===== config.mk =====
export PLATFORM = ihp-sg13g2
export DESIGN_NAME = demux_stream
export DESIGN_NICKNAME = d
export VERILOG_FILES = /design/src/rtl/demux_stream.sv
export SDC_FILE = /design/constraint.sdc
export NUM_CORES = 1
export LEC_CHECK = 0
export BUFFER_PORTS_ARGS = -buffer_cell sg13g2_buf_2
export CORE_ASPECT_RATIO = 0.7
export CORE_MARGIN = 22
export CORE_UTILIZATION = 40
export CTS_CLUSTER_DIAMETER = 50
export DETAILED_ROUTE_END_ITERATION = 12
export SYNTH_ARGS = -nofsm -noshare
export SYNTH_HDL_FRONTEND = slang
export SYNTH_SLANG_ARGS = --single-unit

===== constraint.sdc =====
create_clock -name clk -period 1.9 [get_ports clk]
set_input_delay 0.095 -clock clk [delete_from_list [all_inputs] [get_ports clk]]
set_output_delay 0.095 -clock clk [all_outputs]
set_load 0.02 [all_outputs]

===== src/rtl/demux_stream.sv =====
// demux_stream: routes a valid/ready input stream to one of CHANNELS output
// channels, or to all of them when in_bcast is high. Each channel has a
// one-entry holding register that can drain and reload in the same cycle.
// Optional build macro DEMUX_SEL_CHECK_EN: when defined, a unicast whose
// in_sel is >= CHANNELS is accepted and dropped, and err pulses for one
// cycle. When undefined, such a word is routed to channel CHANNELS-1 and
// err is tied low.
module demux_stream #(
   parameter int WIDTH    = 8,
   parameter int CHANNELS = 4,
   localparam int SEL_W   = $clog2(CHANNELS)
) (
   input  logic                      clk,
   input  logic                      rst,
   input  logic                      in_valid,
   output logic                      in_ready,
   input  logic [WIDTH-1:0]          in_data,
   input  logic [SEL_W-1:0]          in_sel,
   input  logic                      in_bcast,
   output logic [CHANNELS-1:0]       out_valid,
   output logic [CHANNELS*WIDTH-1:0] out_data,
   input  logic [CHANNELS-1:0]       out_ready,
   output logic                      err
);

   localparam logic [SEL_W:0] CH_CNT = (SEL_W+1)'(CHANNELS);

   logic [CHANNELS-1:0]            valid_q;
   logic [CHANNELS-1:0][WIDTH-1:0] data_q;
   logic [CHANNELS-1:0]            free;
   logic [CHANNELS-1:0]            drain;
   logic [CHANNELS-1:0]            tgt;
   logic [CHANNELS-1:0]            load;
   logic [SEL_W-1:0]               eff_sel;
   logic                           in_range;
   logic                           drop;
   logic                           accept;

   // Resolve the effective destination and whether the word is dropped
   always_comb begin
      in_range = ({1'b0, in_sel} < CH_CNT);
`ifdef DEMUX_SEL_CHECK_EN
      drop    = ~in_bcast & ~in_range;
      eff_sel = in_sel;
`else
      drop    = 1'b0;
      eff_sel = in_range ? in_sel : SEL_W'(CHANNELS - 1);
`endif
   end

   // Per-channel free/drain status, target mask and the input handshake.
   // A dropped word has an empty target mask, so the AND over untargeted
   // channels makes it ready unconditionally.
   always_comb begin
      free  = ~valid_q | out_ready;
      drain = valid_q & out_ready;
      tgt   = '0;
      for (int unsigned k = 0; k < CHANNELS; k++) begin
         tgt[k] = in_bcast | (~drop & (eff_sel == SEL_W'(k)));
      end
      in_ready = ~rst & (&(free | ~tgt));
      accept   = in_valid & in_ready;
      load     = tgt & {CHANNELS{accept}};
   end

   // Holding registers: reload wins over drain, drain clears data to zero
   always_ff @(posedge clk or posedge rst) begin
      if (rst) begin
         valid_q <= '0;
         data_q  <= '0;
      end else begin
         for (int unsigned k = 0; k < CHANNELS; k++) begin
            if (load[k]) begin
               valid_q[k] <= 1'b1;
               data_q[k]  <= in_data;
            end else if (drain[k]) begin
               valid_q[k] <= 1'b0;
               data_q[k]  <= '0;
            end
         end
      end
   end

   // Flatten the holding registers onto the output bus, zero when empty
   always_comb begin
      out_valid = valid_q;
      out_data  = '0;
      for (int unsigned k = 0; k < CHANNELS; k++) begin
         out_data[k*WIDTH +: WIDTH] = valid_q[k] ? data_q[k] : '0;
      end
   end

`ifdef DEMUX_SEL_CHECK_EN
   logic err_q;

   // One-cycle error pulse after a dropped out-of-range unicast is accepted
   always_ff @(posedge clk or posedge rst) begin
      if (rst) begin
         err_q <= 1'b0;
      end else begin
         err_q <= accept & drop;
      end
   end

   assign err = err_q;
`else
   assign err = 1'b0;
`endif

endmodule


* Yosys cells after proc, flatten, opt, wreduce, memory -nomap -nowiden
Index checks and enable logic that the tools add are counted.
** Operators by class
- Shifts and indexed selects :: 0
- Eq/ne operators :: 3
- Div/mod/pow operators :: 0
- Reduce and logical (&&, ||, !) cells :: 6
- Multiplexer cells :: 20
- Add/subtract/negate cells :: 0
- Bitwise gates (word level) :: 13
- Multipliers :: 0
- $lt $le $gt $ge :: 0
** Operator list (count)
- $mux 8 :: 12
- $and 4x4->4 :: 2
- $mux 1 :: 8
- $not 4->4 :: 2
- $or 4x4->4 :: 2
- $reduce_bool 2->1 :: 4
- $eq 2x2->1 const B :: 2
- $or 1x1->1 :: 4
- $reduce_and 4->1 :: 1
- $and 1x1->1 :: 2
- $eq 2x1->1 const B :: 1
- $logic_not 2->1 :: 1
- $not 1->1 :: 1
** Word-level totals
- Output and inout bits :: 38
- Logic and storage cells :: 50
- Input port bits :: 18
- Register bits after elaboration :: 36
- RAM bits :: 0
- Latch bits :: 0
- Memories kept :: 0
- Bits in read-only memories :: 0

* Logic depth before layout (Yosys ltp)
Gate-level depths: netlist of run 1.
- Depth in word-level cells :: 9
- Depth in mapped cells :: 8
- Gate-level depth less buffers :: 5

* Least setup slack after synthesis of run 1
OpenSTA, ideal clock, no wires.
- Path kind :: input -> register
- From :: input port rst
- To :: register data_q[0] (netlist bit)
- Path buffers :: 1
- Library setup time :: 122 ps
- Data arrival time :: 1522 ps
- Cell stages on the path :: 6
- Slack :: 256 ps
- Required time :: 1778 ps
- Cell sequence :: inv_1 a22oi_1 nor4_2 and3_1 buf_4 mux2_1
** Between the ends
- Word-level cells in the longest chain between the ends :: 5
- Elaborated cells between the ends (all ways) :: 6
- Classes of those cells :: mux: 1; bitwise: 4; reduce/logical: 1
** RTL lines
- from (decl) :: line 14 : input logic rst,
- $not 1->1 (*) :: line 61 : in_ready = ~rst & (&(free | ~tgt));
- $and 1x1->1 (*) :: line 61
- $and 1x1->1 (*) :: line 62 : accept = in_valid & in_ready;
- $and 4x4->4 (*) :: line 63 : load = tgt & {CHANNELS{accept}};
- $mux 8 / $reduce_bool 2->1 (equally long branches)
- to (signal, indexed assignment) :: line 75 : data_q[k] <= in_data;
- to (decl) :: line 29 : logic [CHANNELS-1:0][WIDTH-1:0] data_q;
Mark *: on every way between the ends. The rest lies on a longest branch, timed or not.
A chain may end at the register's enable or synchronous reset.

* Worst setup path in the final report of run 1
- From :: register valid_q[1], in the netlist out_valid[1]
- To :: register data_q[14] (netlist bit)
** Between the ends
- Word-level cells in the longest chain between the ends :: 8
- Elaborated cells between the ends (all ways) :: 10
- Classes of those cells :: mux: 1; bitwise: 7; reduce/logical: 2
** RTL lines
- from (decl) :: line 28 : logic [CHANNELS-1:0] valid_q;
- from (signal assigned) :: line 69 : valid_q <= '0;
- from (signal, indexed assignment) :: line 74 : valid_q[k] <= 1'b1;
- from (signal, indexed assignment) :: line 77 : valid_q[k] <= 1'b0;
- $not 4->4 :: line 55 : free = ~valid_q | out_ready;
- $or 4x4->4 :: line 55
- $or 4x4->4 :: line 61
- $reduce_and 4->1 :: line 61
- $and 1x1->1 :: line 61
- $and 1x1->1 :: line 62
- $and 4x4->4 :: line 63
- $mux 8 / $reduce_bool 2->1 (equally long branches)
Several ways; a longest one is shown, not always the timed one.

==> reports/results.md, run 1 <==
| Parameter | Value | Unit |
| --- | --- | --- |
| Clock H-tree levels | 3 | - |
| Post-synthesis instance area | 3370 | sq um |
| Final Setup Violations | 0 | - |
| Yosys synthesis warning count | 1 | - |
| Routed vias | 1490 | - |
| Post-synthesis instance total | 197 | - |
| Sum of net half-perimeters after detailed placement | 5.64 | mm |
| Area of the core | 8270 | sq um |
| Unique cell type count in the Yosys netlist | 23 | - |
| Antenna fix cells | 0 | - |
| All-layer global routing usage | 0.0536 | - |
| Vias in the first global route | 1589 | - |
| Run status | finished clean | - |
| Min-Delay Path Depth | 2 | - |
| Pleak | 0.285 | uW |
| Final worst setup slack | 0.507 | ns |
| Primary flip-flop cell chosen by synthesis mapping | sg13g2_dfrbpq_1 | - |
| Total I/O pin count | 56 | - |
| Worst skew pair latency | 0.23 | ns |
| Library cell with the highest instance count after synthesis | sg13g2_and2_1 | - |
| Fraction of post-synthesis cell area in the top cell type by area | 0.523 | - |
| Number of nets at the end of the flow | 284 | - |
| Die Y-Extent | 121 | um |
| Length of the first detailed-routing pass in iterations | 4 | - |
| Share of layout cells above drive strength 1 | 0.246 | - |
| Pins over their fanout limit | 0 | - |
| Cell taking the most area after synthesis | sg13g2_dfrbpq_1 | - |
| Cell Rows | 20 | - |
| Drt initial violations | 68 | - |
| Register area | 1760 | sq um |
| Setup CP Type | reg -> reg | - |
| Filler-free cell count of the finished design | 268 | - |
| Power per standard cell area | 513 | nW/um^2 |
| Vias per cell | 5.56 | - |
| TritonCTS clock tree | built | - |
| Synth Area per Inst | 17.1 | sq um |
| Time the worst path needs with I/O delays and setup | 1.39 | ns |
| Fmax | 718 | MHz |
| First-pass GRT wire length | 10.6 | mm |
| Synthesized flop and latch total | 36 | - |
| Actual transition at the worst max-transition pin | 0.271 | ns |
| GP Congestion | 0.516 | - |
| Number of antenna violations at the first check in global routing | 0 | - |
| Max Cap Viol | 0 | - |
| Placed cell count | 255 | - |
| Worst hold path endpoint | out_valid[3] | - |
| # Post-CTS Setup Buffers | 0 | - |
| Pre-CTS setup slack | 0.452 | ns |
| Number of clock sinks | 36 | - |
| Worst relative slew slack | 0.892 | - |
| IO buf count | 54 | - |
| Register-to-Register Setup Slack | 0.51 | ns |
| Setup tns final | 0 | ns |
| Final hold violation count | 0 | - |
| Final cycle utilization of the critical path | 0.733 | - |
| Tap cell instance count | 0 | - |
| Synthesized net count | 215 | - |
| Number of remaining DRC errors | 0 | - |
| Cell at the slowest stage of the critical path | sg13g2_nor4_2 | - |
| Sort of element at the start of the critical path | flop | - |
| Startpoint of the worst-slack reg-to-reg timing path | out_valid[1] | - |
| Count of antenna-violating nets left after detailed routing | 0 | - |
| List of cells traversed by the critical path | nand2b_1 > a22oi_1 > nor4_2 > and2_1 > buf_1 > mux2_1 | - |
| Syn-to-layout area delta | 18.0 | % |
| Count of final max-slew check failures | 0 | - |
| Unrepaired setup endpoints after global routing | false | - |
| Critical path data arrival time | 1.50 | ns |
| Fill cell instance count of the final layout | 510 | - |
| CTS hold repair buffers | 0 | - |
| Worst clock skew | 0.00444 | ns |
| Pin count of the biggest net entering global routing | 9 | - |
| Required time at the endpoint of the critical path | 2.01 | ns |
| Kind of end point of the critical path | flop | - |
| Multi-input gate area | 1440 | sq um |
| Final Routed Wirelength | 7.05 | mm |
| Clock transition at the registers of the reported paths | 0.04 | ns |
| Post-cts sizing count | 0 | - |
| Highest cell delay on the worst timing path | 0.29 | ns |
| Sequential area share after synthesis | 0.523 | - |
| Aggregate global routing overflow | 0 | - |
| Cts bufs inserted | 9 | - |
| Worst Reg-to-Reg Cells | 6 | - |
| Number of buffers on the longest clock path | 2 | - |
| Min-delay worst type | in -> reg | - |
| Worst Hold Launch | out_ready[3] | - |
| Root Buffer Master | sg13g2_buf_4 | - |
| Max Fanout on Critical Path | 7 | - |
| Leading cell types by count after synthesis | 51 x sg13g2_and2_1, 36 x sg13g2_dfrbpq_1, 25 x sg13g2_nand2_1, 17 x sg13g2_nand3_1, 17 x sg13g2_o21ai_1 | - |
| DIE AREA | 18600 | sq um |
| Initial core utilization | 0.408 | - |
| WL/cell | 26.3 | um |
| Area contributors post-synth | sg13g2_dfrbpq_1 52%, sg13g2_and2_1 14%, sg13g2_mux2_1 8.6% | - |
| Worst voltage drop across the vdd grid | 0.00493 | V |
| Worst R2R End | data_q[14] | - |
| Width of the die | 154 | um |
[stage by stage]
step                hold WS, ns  utilization  power, uW  instance area [sq um]
floorplan                 0.169            -       1580                   3370
global placement          0.259        0.463       1690                   3830
detailed placement        0.261        0.463       1700                   3830
CTS                      0.0145        0.481       2060                   3980
global route            0.00987        0.481       2130                   3980
finish                   0.0254        0.481       2040                   3980
[final cells by class]
type,count,share of cell area
clock buffers,9,0.0328
clock inverters,4,0.00547
inverters,4,0.00593
multi-input cells,145,0.361
flip-flops and latches,36,0.443
tie cells,1,0.00182
repair buffers,69,0.150
[how the worst max path moves through the flow]
stage | from | endpoint | slack (ns)
after floorplan | rst | data_q[0] | 0.26
after global placement | rst | data_q[9] | 0.51
after detailed placement | rst | data_q[14] | 0.45
after CTS | out_valid[1] | in_ready | 0.52
after global routing | out_valid[1] | data_q[12] | 0.42
final | out_valid[1] | data_q[14] | 0.51
[cell usage in the layout (no fill, tap or decap), types with 7 or more instances in the layout]
cell type / n
sg13g2_buf_2: 54
sg13g2_and2_1: 51
sg13g2_dfrbpq_1: 36
sg13g2_nand2_1: 25
sg13g2_nand3_1: 17
sg13g2_o21ai_1: 17
sg13g2_mux2_1: 16
sg13g2_buf_1: 15
sg13g2_buf_4: 9
sg13g2_inv_1: 7
[cell families (layout without fill, tap and decap cells)]
logic type,after synthesis,count (layout),synth area share
simple gates,106,106,0.277
flops,36,36,0.523
compound gates,23,23,0.0624
mux,16,16,0.0861
buf+inv,15,86,0.0495
other cells,1,1,0.00215
[critical path: cells and delay by family (launching register included)]
kind,cells,cell delay [ns]
buffers and inverters,1,0.19
multiplexers,1,0.20
AND/OR/NAND/NOR,3,0.56
AO/OA/AOI/OAI,1,0.10
flip-flops,1,0.23
[per-layer routing]
metal,vias up,global-route usage,routed length (um),share of wire
Metal1,816,-,-,-
Metal2,655,0.124,3460,0.49
Metal3,19,0.0939,3520,0.50
Metal4,0,0,71,0.010
Metal5,-,0,0,0
[flip-flops by register name, indices dropped and copies added (netlist names)]
name and flops:
out_valid 4, data_q 32
[power by group]
part           switching (uW)  internal [uW]  total (uW)
registers                58.2           1250        1310
logic                     195            180         375
clock network             177            180         357
No activity file was read; power rests on OpenSTA's default activity.
==> run 2: changes to the inputs <==
--- a/config.mk
+++ b/config.mk
@@ -11,6 +11,7 @@
 export CORE_UTILIZATION = 40
 export CTS_CLUSTER_DIAMETER = 50
 export DETAILED_ROUTE_END_ITERATION = 12
+export PLACE_DENSITY = 0.66
 export SYNTH_ARGS = -nofsm -noshare
 export SYNTH_HDL_FRONTEND = slang
 export SYNTH_SLANG_ARGS = --single-unit
==> constraint.sdc (replaced) <==
create_clock -name clk -period 1.18 [get_ports clk]
set_input_delay 0.059 -clock clk [delete_from_list [all_inputs] [get_ports clk]]
set_output_delay 0.059 -clock clk [all_outputs]
set_load 0.02 [all_outputs]
==> run 2 against run 1 <==
Net effect:
- combinational power increased by 70%
- sequential share of layout area is 1.2 points lower
- cell area grew 2.8%
- total power grew 62%
- clock power is 60% higher
- die area unchanged
- clock skew is essentially flat
- highest routed layer unchanged
==> reports/results.md, run 2 (same netlist as run 1, synthesis figures left out) <==
| Parameter | Value | Unit |
| --- | --- | --- |
| Run status | finished clean | - |
| Number of antenna violations at the first check in global routing | 0 | - |
| Initial core utilization | 0.408 | - |
| Worst clock skew | 0.00425 | ns |
| Sum of net half-perimeters after detailed placement | 5.69 | mm |
| WL/cell | 26.3 | um |
| Crit path max-delay family | buffers and inverters | - |
| Count of antenna-violating nets left after detailed routing | 0 | - |
| Final Routed Wirelength | 7.21 | mm |
| Cell Rows | 20 | - |
| Number of nets at the end of the flow | 290 | - |
| Kind of end point of the critical path | flop | - |
| Final Setup Violations | 0 | - |
| Routed vias | 1504 | - |
| Worst voltage drop across the vdd grid | 0.00898 | V |
| Unrepaired setup endpoints after global routing | true | - |
| Clock H-tree levels | 3 | - |
| Vias in the first global route | 1622 | - |
| Area of the core | 8270 | sq um |
| Syn-to-layout area delta | 21.4 | % |
| Die Y-Extent | 121 | um |
| Register ranked first by flip-flop count | data_q | - |
| Setup tns final | 0 | ns |
| Most common cell after layout, fill and taps aside | sg13g2_buf_2 | - |
| Final cell utilization of the core | 0.495 | - |
| Actual transition at the worst max-transition pin | 0.223 | ns |
| Worst relative slew slack | 0.911 | - |
| Root Buffer Master | sg13g2_buf_4 | - |
| Sort of element at the start of the critical path | primary input | - |
| List of cells traversed by the critical path | dlygate4sd3_1 > buf_2 > nor3_1 > nor4_2 > buf_2 > buf_1 > nand3_1 > mux2_1 | - |
| Vias per cell | 5.49 | - |
| Pleak | 0.280 | uW |
| Fmax | 880 | MHz |
| Final cycle utilization of the critical path | 0.963 | - |
| Highest cell delay on the worst timing path | 0.34 | ns |
| Aggregate global routing overflow | 0 | - |
| Number of clock sinks | 36 | - |
| Total I/O pin count | 56 | - |
| Max Fanout on Critical Path | 6 | - |
| Number of flip-flops in the largest register | 32 | - |
| Clock transition at the registers of the reported paths | 0.04 | ns |
| Cell occurring most often along the worst timing path | sg13g2_buf_2 | - |
| Highest-count cells in the layout ignoring fill and taps | 55 x sg13g2_buf_2, 50 x sg13g2_and2_1, 35 x sg13g2_dfrbpq_1, 25 x sg13g2_nand2_1 | - |
| Final hold violation count | 0 | - |
| First-pass GRT wire length | 11.0 | mm |
| Max Cap Viol | 0 | - |
| Number of remaining DRC errors | 0 | - |
| Tap cell instance count | 0 | - |
| Min-delay worst type | in -> reg | - |
| Required time at the endpoint of the critical path | 1.29 | ns |
| IO buf count | 54 | - |
| Setup CP Type | in -> reg | - |
| Length of the first detailed-routing pass in iterations | 4 | - |
| Time the worst path needs with I/O delays and setup | 1.14 | ns |
| Pins over their fanout limit | 0 | - |
| Width of the die | 154 | um |
| Combined buffer and inverter count along the critical path | 4 | - |
| Worst skew pair latency | 0.22 | ns |
| Count of final max-slew check failures | 0 | - |
| TritonCTS clock tree | built | - |
| GP Congestion | 0.524 | - |
| DIE AREA | 18600 | sq um |
| All-layer global routing usage | 0.0549 | - |
| Share of layout cells above drive strength 1 | 0.270 | - |
| Critical path data arrival time | 1.24 | ns |
| Number of buffers on the longest clock path | 2 | - |
| Power per standard cell area | 809 | nW/um^2 |
| Antenna fix cells | 0 | - |
| Drt initial violations | 50 | - |
| Pin count of the biggest net entering global routing | 9 | - |
| Cell at the slowest stage of the critical path | sg13g2_dlygate4sd3_1 | - |
| Cts bufs inserted | 9 | - |
-- run 2: power by group --
part / total (uW) / internal (uW) / switching [uW]
registers: 2100 / 2010 / 87.9
clock network: 570 / 289 / 280
logic: 639 / 321 / 318
-- run 2: what timing repair did --
item	CTS	global route
gates cloned	0	0
pin swaps	1	1
endpoints found under the setup margin	1	23
gates resized for setup	3	6
setup buffers	2	0
hold buffers	1	0
endpoints found under the hold margin	1	0
-- run 2: final timing paths --
check                                   from    endpoint  slack, ns  depth (start not counted)
worst max-delay path            out_ready[3]   data_q[7]       0.04                          8
worst min-delay path              in_data[3]  data_q[19]       0.03                          3
worst max register to register  out_valid[3]   data_q[7]       0.06                          7
worst min register to register    data_q[30]  data_q[30]       0.29                          2
max in group asynchronous                rst  data_q[14]       0.58                          4
min in group asynchronous                rst   data_q[9]       0.06                          2
-- run 2: area by class of cell --
class                      count  area, sq um
clock buffer                   9          131
clock inverter                 4         21.8
fill                         509         4180
inverter                       4         29.0
multi-input combinational    145         1440
sequential                    36         1770
tie                            1         7.26
timing repair buffer          75          702
-- run 2: metal layers --
| layer | vias to the layer above | track usage | wire length, um |
|---|---|---|---|
| Metal1 | 826 | - | - |
| Metal2 | 645 | 0.130 | 3600 |
| Metal3 | 33 | 0.0943 | 3460 |
| Metal4 | 0 | 0 | 147 |
| Metal5 | - | 0 | 0 |
-- run 2: through the flow --
stage / hold slack [ns] / cell area (sq um) / std cells / total power, uW / setup slack [ns]
after floorplan: 0.133 / 3380 / 197 / 2540 / 0.0230
after global placement: 0.226 / 3870 / 258 / 2730 / 0.0861
after detailed placement: 0.230 / 3870 / 258 / 2750 / 0.0262
after CTS: 0.0269 / 4060 / 274 / 3330 / 0.0166
after global routing: 0.0281 / 4090 / 274 / 3460 / -0.00447
final: 0.0324 / 4090 / 274 / 3310 / 0.0439
-- run 2: worst reg2reg max path: stages, from the launching register on --
cell and delay (ns):
sg13g2_dfrbpq_2 0.20, sg13g2_inv_1 0.05, sg13g2_nor3_1 0.06, sg13g2_nor4_2 0.19
sg13g2_buf_2 0.15, sg13g2_buf_1 0.08, sg13g2_nand3_1 0.12, sg13g2_mux2_1 0.16
